$ cat config.mk
export PLATFORM = asap7
export DESIGN_NAME = seg7_scan_driver
export DESIGN_NICKNAME = d
export VERILOG_FILES = /design/src/rtl/seg7_scan_driver_pkg.sv /design/src/rtl/seg7_hex_decode.sv /design/src/rtl/seg7_scan_driver.sv
export SDC_FILE = /design/constraint.sdc
export NUM_CORES = 1
export LEC_CHECK = 0
export BUFFER_PORTS_ARGS = -buffer_cell BUFx4_ASAP7_75t_R
export CORE_AREA = 1 1 10.7 10.9
export CORNER = WC
export CTS_CLUSTER_DIAMETER = 50
export DETAILED_ROUTE_END_ITERATION = 7
export DIE_AREA = 0 0 11.7 11.9
export HOLD_SLACK_MARGIN = 8.0
export PLACE_DENSITY = 0.8
export SLEW_MARGIN = 10
export SYNTH_ARGS = -nofsm -noshare
export SYNTH_HDL_FRONTEND = slang
export SYNTH_SLANG_ARGS = --single-unit
$ cat constraint.sdc
# times in ps, capacitances in fF
create_clock -name i_clk -period 610 [get_ports i_clk]
set_input_delay 91.5 -clock i_clk [delete_from_list [all_inputs] [get_ports i_clk]]
set_output_delay 91.5 -clock i_clk [all_outputs]
set_load 5 [all_outputs]
$ cat src/rtl/seg7_scan_driver_pkg.sv
// Shared constants for the 7-segment display blocks: digit width, segment bit
// positions and the lit-high hex-to-segment table.
package seg7_scan_driver_pkg;

  localparam int DIGIT_W = 4;

  localparam int SEG_A = 0;
  localparam int SEG_B = 1;
  localparam int SEG_C = 2;
  localparam int SEG_D = 3;
  localparam int SEG_E = 4;
  localparam int SEG_F = 5;
  localparam int SEG_G = 6;

  // Element [n] is the lit-high g..a pattern for hex value n.
  localparam logic [15:0][6:0] HEX_SEG_LUT = {
    7'h71, 7'h79, 7'h5E, 7'h58, 7'h7C, 7'h77, 7'h6F, 7'h7F,
    7'h07, 7'h7D, 7'h6D, 7'h66, 7'h4F, 7'h5B, 7'h06, 7'h3F
  };

endpackage

$ cat src/rtl/seg7_hex_decode.sv
// Pure combinational nibble to lit-high segment lookup, shared by display blocks.
module seg7_hex_decode
  import seg7_scan_driver_pkg::*;
(
  input  logic [DIGIT_W-1:0] i_nibble,
  output logic [6:0]         o_seg
);

  assign o_seg = HEX_SEG_LUT[i_nibble];

endmodule

$ cat src/rtl/seg7_scan_driver.sv
// Time-multiplexed N-digit 7-segment scanner with an anti-ghosting guard interval,
// per-digit blank/blink/dp and leading-zero blanking.
module seg7_scan_driver
  import seg7_scan_driver_pkg::*;
#(
  parameter int N_DIGITS       = 4,
  parameter int SCAN_DIV       = 50000,
  parameter int GUARD          = 2,
  parameter int BLINK_FRAMES   = 64,
  parameter bit SEG_ACTIVE_LOW = 1'b1,
  parameter bit AN_ACTIVE_LOW  = 1'b1
)
(
  input  logic                        i_clk,
  input  logic                        i_rst_n,
  input  logic [DIGIT_W*N_DIGITS-1:0] i_data,
  input  logic                        i_load,
  input  logic [N_DIGITS-1:0]         i_dp,
  input  logic [N_DIGITS-1:0]         i_blank,
  input  logic [N_DIGITS-1:0]         i_blink,
  input  logic                        i_lzb_en,
  output logic [6:0]                  o_digital,
  output logic                        o_dp,
  output logic [N_DIGITS-1:0]         o_an,
  output logic                        o_frame
);

  localparam int CNT_W = (SCAN_DIV > 1) ? $clog2(SCAN_DIV) : 1;
  localparam int IDX_W = (N_DIGITS > 1) ? $clog2(N_DIGITS) : 1;
  localparam int BLK_W = (BLINK_FRAMES > 1) ? $clog2(BLINK_FRAMES) : 1;

  logic [DIGIT_W*N_DIGITS-1:0] r_data;
  logic [N_DIGITS-1:0]         r_dpSh;
  logic [N_DIGITS-1:0]         r_blankSh;
  logic [N_DIGITS-1:0]         r_blinkSh;

  logic [CNT_W-1:0]   r_cnt;
  logic [IDX_W-1:0]   r_idx;
  logic [BLK_W-1:0]   r_blinkCnt;
  logic               r_blinkOn;
  logic [DIGIT_W-1:0] r_slotNib;
  logic               r_slotDp;
  logic               r_slotBlank;
  logic               r_slotBlink;
  logic               r_slotZeroAbove;

  logic [N_DIGITS-1:0] r_an;
  logic [6:0]          r_seg;
  logic                r_dpOut;
  logic                r_frame;

  logic               w_wrap;
  logic               w_frameWrap;
  logic [IDX_W-1:0]   w_nextIdx;
  logic [DIGIT_W-1:0] w_capNib;
  logic               w_capDp;
  logic               w_capBlank;
  logic               w_capBlink;
  logic               w_capZeroAbove;
  logic [6:0]         w_litSeg;
  logic               w_dark;
  logic [N_DIGITS-1:0] w_anNext;
  logic [6:0]          w_segNext;
  logic                w_dpNext;

  assign w_wrap      = (r_cnt == CNT_W'(SCAN_DIV - 1));
  assign w_nextIdx   = (r_idx == IDX_W'(N_DIGITS - 1)) ? '0 : r_idx + IDX_W'(1);
  assign w_frameWrap = w_wrap && (w_nextIdx == '0);

  // Pick the shadow fields of the digit about to be scanned; latched once per slot.
  always_comb begin
    w_capNib       = '0;
    w_capDp        = 1'b0;
    w_capBlank     = 1'b0;
    w_capBlink     = 1'b0;
    w_capZeroAbove = 1'b0;
    for (int k = 0; k < N_DIGITS; k++) begin
      if (IDX_W'(k) == w_nextIdx) begin
        w_capNib       = r_data[DIGIT_W*k +: DIGIT_W];
        w_capDp        = r_dpSh[k];
        w_capBlank     = r_blankSh[k];
        w_capBlink     = r_blinkSh[k];
        w_capZeroAbove = ((r_data >> (DIGIT_W * k)) == '0);
      end
    end
  end

  always_ff @(posedge i_clk) begin
    if (!i_rst_n) begin
      r_data    <= '0;
      r_dpSh    <= '0;
      r_blankSh <= '0;
      r_blinkSh <= '0;
    end else if (i_load) begin
      r_data    <= i_data;
      r_dpSh    <= i_dp;
      r_blankSh <= i_blank;
      r_blinkSh <= i_blink;
    end
  end

  // Slot fields are captured from the pre-load shadow, so a load on the wrap edge lands one slot later.
  always_ff @(posedge i_clk) begin
    if (!i_rst_n) begin
      r_cnt           <= '0;
      r_idx           <= '0;
      r_blinkCnt      <= '0;
      r_blinkOn       <= 1'b1;
      r_slotNib       <= '0;
      r_slotDp        <= 1'b0;
      r_slotBlank     <= 1'b0;
      r_slotBlink     <= 1'b0;
      r_slotZeroAbove <= 1'b1;
    end else if (w_wrap) begin
      r_cnt           <= '0;
      r_idx           <= w_nextIdx;
      r_slotNib       <= w_capNib;
      r_slotDp        <= w_capDp;
      r_slotBlank     <= w_capBlank;
      r_slotBlink     <= w_capBlink;
      r_slotZeroAbove <= w_capZeroAbove;
      if (w_frameWrap) begin
        if (r_blinkCnt == BLK_W'(BLINK_FRAMES - 1)) begin
          r_blinkCnt <= '0;
          r_blinkOn  <= ~r_blinkOn;
        end else begin
          r_blinkCnt <= r_blinkCnt + BLK_W'(1);
        end
      end
    end else begin
      r_cnt <= r_cnt + CNT_W'(1);
    end
  end

  seg7_hex_decode u_decode (
    .i_nibble (r_slotNib),
    .o_seg    (w_litSeg)
  );

  always_comb begin
    w_dark    = r_slotBlank
              | (r_slotBlink & ~r_blinkOn)
              | (i_lzb_en & (r_idx != '0) & r_slotZeroAbove);
    w_anNext  = '0;
    w_segNext = '0;
    w_dpNext  = 1'b0;
    if (r_cnt >= CNT_W'(GUARD)) begin
      w_anNext = N_DIGITS'(1) << r_idx;
      if (!w_dark) begin
        w_segNext = w_litSeg;
        w_dpNext  = r_slotDp;
      end
    end
  end

  // Polarity is folded in only here; everything upstream is active-high.
  always_ff @(posedge i_clk) begin
    if (!i_rst_n) begin
      r_an    <= {N_DIGITS{AN_ACTIVE_LOW}};
      r_seg   <= {7{SEG_ACTIVE_LOW}};
      r_dpOut <= SEG_ACTIVE_LOW;
      r_frame <= 1'b0;
    end else begin
      r_an    <= w_anNext ^ {N_DIGITS{AN_ACTIVE_LOW}};
      r_seg   <= w_segNext ^ {7{SEG_ACTIVE_LOW}};
      r_dpOut <= w_dpNext ^ SEG_ACTIVE_LOW;
      r_frame <= w_frameWrap;
    end
  end

  assign o_an      = r_an;
  assign o_digital = r_seg;
  assign o_dp      = r_dpOut;
  assign o_frame   = r_frame;

endmodule
==> summary.md, run 1 <==
| Metric | Value |
|---|---|
| Final worst path period need | `between 500 and 600 ps` |
| Post-synth top cells | `DFFHQNx1 (81), NAND2x1 (58), BUFx2 (52), OA211x2 (47), INVx1 (37)` |
| Synthesized area | `~54 um^2` |
| Status | `complete, no violations` |
| Vias in the first global route | `roughly 3100` |
| Place WS | `slightly above 40 ps` |
| Hold WC Path Type | `primary input to flop` |
| Syn avg cell area | `between 0.1 and 0.15 um^2` |
| Final worst-path cycle share | `95.13%` |
| Gate Count Post-Synth | `a little over 400` |
| Final net count | `453` |
| Clock Skews | `about 9.9 ps` |
| Critical Path End | `r_cnt[15]` |
| Reg-to-Reg Start | `r_cnt[4]` |
| IO Count | `between 40 and 50` |
| DRC | `0` |
| Setup crit end kind | `flop` |
| Pint | `roughly 200 uW` |
| DP Area | `57.18 um^2` |
| Routed wire per std cell | `between 1.5 and 2 um` |
| Root buffer cell | `BUFx2` |
| Yosys cell types | `32` |
| Max Fclk | `between 1500 and 2000 MHz` |
| Placed Cells | `between 400 and 500` |
| Pin count of the biggest net entering global routing | `52` |
| Die width | `11.70 um` |
| Clock transition at path regs | `62 ps` |
| Initial Utilization | `57.12%` |
| Critical path's most frequent cell | `OR3x1` |
| Most frequent cell after synthesis | `DFFHQNx1` |
| Post-cts sizing count | `0` |
| Critical path depth | `7` |
| Final setup TNS | `0 ps` |
| Fin area | `between 50 and 60 um^2` |
| Cell breakdown of the critical path | `OR5x2 > OR5x2 > OR3x1 > OR3x1 > OR3x1 > XOR2x2 > AND2x4` |
| Antenna fix cells | `0` |
| TritonCTS clock tree | `done` |
| # Max-Cap Violations | `0` |
| Max-slew headroom | `between 40% and 50%` |
| M2 GRT Util | `16.73%` |
| NetSw | `53.59 uW` |
| M3 usage in global routing | `between 10% and 20%` |
| RSZ-0062 raised after global routing | `false` |
| Max clock buf depth | `2` |
| Hold slack | `~42 ps` |
| M3 Wirelength | `around 380 um` |
| Detailed placement HPWL | `568.6 um` |
| Pwr dens | `roughly 4300 nW/um^2` |
| Critical path origin | `r_cnt[4]` |
| CTS buffer count | `9` |
| Core ar. | `around 94 um^2` |
| CP Launch Type | `flop` |
| M4 WL | `roughly 70 um` |
| Area leader, netlist | `DFFHQNx1` |
| Comb power frac | `a little under a tenth` |
| Post-synthesis register bit count | `81` |
| Top cell family by delay on the critical path | `simple AND/OR/NAND/NOR gates` |
| Busiest grt layer | `M2` |
| ANT nets after route | `0` |
| Clock share of power | `about two fifths` |
| Reg-to-reg endpoint | `r_cnt[15]` |
| Initial DRC Count | `about 120` |
| Routed via count | `between 3000 and 4000` |
| Critical Path AT | `around 660 ps` |
| Yosys warnings | `1` |
| Row count | `36` |
| R2R setup slack | `between 20 and 30 ps` |
| Final Hold Viols | `0` |
| Syn nets | `441` |
| Post-CTS setup buffer count | `0` |
| Ys async rst share | `0%` |
| GRT Total Usage | `under 10%` |
| CP Max Fanout | `5` |
| GPL Wtd Cong | `~0.56` |
| Die area | `roughly 140 um^2` |
| Synth area leaders | `DFFHQNx1 (44%), OA211x2 (10%), NAND2x1 (9.5%)` |
| First-pass GRT wire length | `1.368 mm` |
| Critical path type | `flop to flop` |
| Fill cell count | `485` |
| Share of cells above drive strength 1 | `around two fifths` |
| Leak | `between 0.7 and 0.8 uW` |
| Global route overflow | `0` |
| Hold buffers post-CTS | `0` |
| Die height | `roughly 12 um` |
| H-tree levels | `3` |
| Post-synthesis sequential area ratio | `44.01%` |
| Clk sink count | `between 80 and 90` |
| Required @ worst endpoint | `690 ps` |
| Worst VDD drop | `2.127 mV` |
| Switching Share | `between 20% and 30%` |
| WL M2 | `between 300 and 400 um` |
| DR vias/cell | `~6.7` |
| # port buffers | `44` |
| FF-to-FF path depth | `7` |
| Routed wire length | `just under 800 um` |
| Least-Margin Pin Slew | `approximately 170 ps` |
| Slowest cell on the critical path | `OR5x2` |
| M4 usage | `approximately 2.7%` |
| Crit-path max cell delay | `roughly 100 ps` |
| Max-slew violations | `0` |
| Setup violators final | `0` |
| First-pass DRT Iterations | `4` |
| Post-synth top flop | `DFFHQNx1` |
| Buf/Inv on CP | `0` |
| Register share of total power | `51.3%` |
| Post-synth top area share | `between 40 and 50%` |
| Post-route setup slack | `~30 ps` |
| Area Growth Syn to Fin | `11.06%` |
| Worst skew pair latency | `~100 ps` |
| Non-Filler Instances | `approximately 500` |
==> sequential cells by signal, summed over array words and instances (netlist names) <==
signal,flops
r_blinkSh,4
r_slotZeroAbove,1
r_dpSh,4
o_dp,1
o_an,4
r_blankSh,4
o_digital,7
r_idx,2
o_frame,1
r_slotBlink,1
u_decode.o_seg,7
r_slotDp,1
r_blinkOn,1
r_slotNib,4
r_cnt,16
r_slotBlank,1
r_data,16
r_blinkCnt,6
==> area by class of cell <==
class / count / area [um^2] / area share (%)
clock buffer: 16 / 2.420 / 4.061
multi-input combinational: 235 / 24.32 / 40.80
sequential: 81 / 23.63 / 39.65
tap: 72 / 2.100 / 3.523
timing repair buffer: 56 / 5.438 / 9.124
inverter: 38 / 1.691 / 2.838
==> placed cells by master (no fill, tap or decap) <==
cell,n
OR2x4,3
AND3x1,20
NAND2x1,58
AO21x1,6
OA211x2,47
OR3x1,16
NAND3x2,1
OR2x2,17
DFFHQNx1,80
AND4x1,4
AND2x2,8
AOI221x1,1
INVx1,36
AND5x1,2
OR5x1,3
XNOR2x1,1
OA21x2,3
BUFx10,4
BUFx24,2
NAND3x1,1
OR5x2,2
AO32x1,1
OAI21x1,14
AND2x4,1
AOI211x1,1
INVx2,2
AO221x1,1
AOI22x1,1
BUFx4,44
DFFHQNx2,1
NOR2x1,5
OR4x1,9
BUFx2,21
XNOR2x2,3
BUFx6f,1
XOR2x2,6
==> power by group through the flow <==
stage | Sequential (uW) | Clock, uW | Combinational [uW]
after CTS | 131 | 102 | 23.6
after global routing | 131 | 106 | 24.6
after floorplan | 136 | 0 | 19.0
after global placement | 136 | 0 | 23.3
after detailed placement | 136 | 0 | 23.5
final | 131 | 101 | 23.4
==> routing by layer <==
metal / up-vias / part of all wire [%]
M7: - / 0
M6: 0 / 0
M5: 0 / 2.4
M4: 24 / 9.0
M3: 151 / 49
M2: 1766 / 40
M1: 1373 / -
==> kinds of logic after synthesis <==
family	after synthesis	synth area share, %
and+or+nand+nor	150	26.03
AOI/OAI and AO/OA	75	16.27
DFF	81	44.01
xor gates and xnor gates	10	3.015
buffers and inverters	93	10.68
==> how the worst min path moves through the flow <==
stage | from | endpoint | slack [ps] | cells past startpoint
after floorplan | u_decode.o_seg[0] | o_digital[0] | 87 | 1
after global placement | u_decode.o_seg[0] | o_digital[0] | 87 | 1
after detailed placement | u_decode.o_seg[3] | o_digital[3] | 88 | 1
after CTS | i_data[10] | r_data[10] | 39 | 2
after global routing | i_blank[0] | r_blankSh[0] | 32 | 2
final | i_data[10] | r_data[10] | 42 | 2
==> stage by stage <==
step	power (uW)	util [%]
final	255.3	63.44
after global placement	159.4	60.86
after CTS	256.4	63.44
after floorplan	155.1	-
after global routing	261.7	63.44
after detailed placement	159.7	60.86
No activity file was read; power rests on OpenSTA's default activity.
==> run 2, diff against run 1 <==
==> constraint.sdc (replaced) <==
# times in ps, capacitances in fF
create_clock -name i_clk -period 610 [get_ports i_clk]
set_input_delay 183 -clock i_clk [delete_from_list [all_inputs] [get_ports i_clk]]
set_output_delay 183 -clock i_clk [all_outputs]
set_load 5 [all_outputs]
==> summary.md, run 2 (synthesized netlist as in run 1, its figures left out) <==
| Metric | Value |
|---|---|
| Routed wire length | `766 um (-1.9%)` |
| Final Hold Viols | `0 (unchanged)` |
| Share of cells above drive strength 1 | `39.25% (+0.29 points)` |
| Antenna fix cells | `0 (unchanged)` |
| GRT Total Usage | `7.183% (-0.27 points)` |
| Max-slew headroom | `51.46% (+6.1 points)` |
| DRC | `0 (unchanged)` |
| RSZ-0062 raised after global routing | `false` |
| Final Total Pwr | `234.9 uW (-8.0%)` |
| Routed wire per std cell | `1.532 um (-2.3%)` |
| WL M2 | `317 um (+2.6%)` |
| Vias in the first global route | `3152 (+0.93%)` |
| Pwr dens | `3970 nW/um^2 (-7.3%)` |
| Die height | `11.90 um (unchanged)` |
| FF-to-FF path depth | `7 (unchanged)` |
| Critical path type | `flop to flop` |
| Commonest non-fill, non-tap cell in the layout | `DFFHQNx1` |
| Worst hold endpoint | `o_digital[1]` |
| Post-cts sizing count | `0 (unchanged)` |
| Critical Path AT | `660 ps (about the same)` |
| Final net count | `455 (+0.44%)` |
| Crit-path max cell delay | `105 ps (about the same)` |
| TritonCTS clock tree | `done` |
| Die area | `139.2 um^2 (unchanged)` |
| DR vias/cell | `6.566 (-1.3%)` |
| M4 WL | `63 um (-10%)` |
| R2R setup slack | `29 ps (about the same)` |
| Max-slew violations | `0 (unchanged)` |
| Area Growth Syn to Fin | `10.21%` |
| Setup crit end kind | `flop` |
| Hold WC Path Type | `flop to flop` |
| Reg-to-reg endpoint | `r_cnt[15]` |
| M3 Wirelength | `365 um (-4.2%)` |
| H-tree levels | `3 (unchanged)` |
| Post-CTS setup buffer count | `0 (unchanged)` |
| Leak | `0.7449 uW (-1.5%)` |
| Row count | `36 (unchanged)` |
| Final worst path period need | `581.0 ps (+0.7077 ps)` |
| Final worst-path cycle share | `95.24% (+0.12 points)` |
| Regs by FF count | `r_cnt (16), r_data (16)` |
| Non-Filler Instances | `500 (+0.40%)` |
| Hold buffers post-CTS | `0 (unchanged)` |
| HP Start | `u_decode.o_seg[1]` |
| Clock Skews | `10.35 ps (+0.4627 ps)` |
| Top cell family by delay on the critical path | `simple AND/OR/NAND/NOR gates` |
| NetSw | `53.94 uW (+0.66%)` |
| Detailed placement HPWL | `573.7 um (+0.90%)` |
| Setup violators final | `0 (unchanged)` |
| Worst skew pair latency | `99 ps (about the same)` |
| Final setup TNS | `0 ps (unchanged)` |
| Die width | `11.70 um (unchanged)` |
| First-pass DRT Iterations | `4 (unchanged)` |
| Register share of total power | `55.8% (+4.5 points)` |
| Max Fclk | `1721 MHz (-0.12%)` |
| Core ar. | `93.95 um^2 (unchanged)` |
| Critical path's most frequent cell | `OR3x1` |
| # port buffers | `44 (unchanged)` |
| Worst Hold Depth | `1 (-1)` |
| Cell breakdown of the critical path | `OR5x2 > OR5x2 > OR3x1 > OR3x1 > OR3x1 > XOR2x2 > AND2x4` |
| Required @ worst endpoint | `689 ps (about the same)` |
| Max clock buf depth | `2 (unchanged)` |
| Initial Utilization | `57.12% (unchanged)` |
| Buf/Inv on CP | `0 (unchanged)` |
| IO Count | `45 (unchanged)` |
| Placed Cells | `484 (+0.41%)` |
| Global route overflow | `0 (unchanged)` |
| ANT nets after route | `0 (unchanged)` |
| Place WS | `39.94 ps (-0.8622 ps)` |
| CTS buffer count | `9 (unchanged)` |
| Post-route setup slack | `29.03 ps (-0.7077 ps)` |
| Clk sink count | `81 (unchanged)` |
| Comb power frac | `10.0% (+0.8 points)` |
| Pin count of the biggest net entering global routing | `40 (-23%)` |
| CP Launch Type | `flop` |
| First-pass GRT wire length | `1.311 mm (-4.2%)` |
| Root buffer cell | `BUFx2` |
| Slowest cell on the critical path | `DFFHQNx1` |
| CP Max Fanout | `5 (unchanged)` |
| Switching Share | `22.97% (+2.0 points)` |
| Commonest non-fill, non-tap cells in the layout | `DFFHQNx1 (80), NAND2x1 (58), OA211x2 (47)` |
| Status | `complete, no violations` |
| Worst VDD drop | `2.054 mV (-3.4%)` |
| Routed via count | `3283 (-0.94%)` |
| Clock share of power | `34.3% (-5.2 points)` |
| Initial DRC Count | `91 (-26%)` |
| Reg-to-Reg Start | `r_cnt[3]` |
| Pint | `180.2 uW (-10%)` |
| Least-Margin Pin Slew | `155.3 ps (-19.41 ps)` |
| Clock transition at path regs | `60 ps (-2 ps)` |
| GPL Wtd Cong | `0.5452 (-3.0%)` |
| # Max-Cap Violations | `0 (unchanged)` |
==> run 2: changes by cell type in the layout (fill, tap and decap cells not counted), sizes merged <==
cell,previous run,this run
INV,38,40
==> run 2: worst max-delay path by stage <==
stage / startpoint / endpoint / cells after the start
finish: r_cnt[3] / r_cnt[15] / 7
floorplan: r_cnt[1] / r_cnt[15] / 7
CTS: r_cnt[3] / r_cnt[15] / 7
global placement: r_cnt[4] / r_cnt[15] / 7
global route: r_cnt[3] / r_cnt[15] / 7
detailed placement: r_cnt[4] / r_cnt[15] / 7
==> run 2: power groups by stage <==
| stage | registers [uW] | clock network (uW) | logic [uW] |
|---|---|---|---|
| finish | 131 | 80.5 | 23.4 |
| detailed placement | 136 | 0 | 23.5 |
| global route | 131 | 85.2 | 24.7 |
| CTS | 131 | 81.2 | 23.6 |
| global placement | 136 | 0 | 23.3 |
| floorplan | 136 | 0 | 19.0 |
==> run 2: layout make-up <==
class	count	area (um^2)
Clock buffer	14	1.648
Clock inverter	2	0.1750
Fill cell	457	34.80
Inverter	38	1.691
Multi-Input combinational cell	235	24.32
Sequential cell	81	23.63
Tap cell	72	2.100
Timing Repair Buffer	58	5.584
==> run 2: through the flow <==
step	utilization [%]	hold slack [ps]	area (um^2)
2_1_floorplan	-	86.68	53.67
3_3_place_gp	61.02	86.81	57.33
3_5_place_dp	61.02	87.25	57.33
4_1_cts	62.96	86.03	59.15
5_1_grt	62.96	87.80	59.15
6_report	62.96	85.64	59.15
==> run 2: per-layer routing <==
metal	track usage, %	vias to the layer above	share of wire, %
M1	-	1377	-
M5	2.498	0	2.6
M2	15.81	1747	41
M3	14.23	135	48
M4	2.632	24	8.2
M6	0	0	0
M7	0	-	0
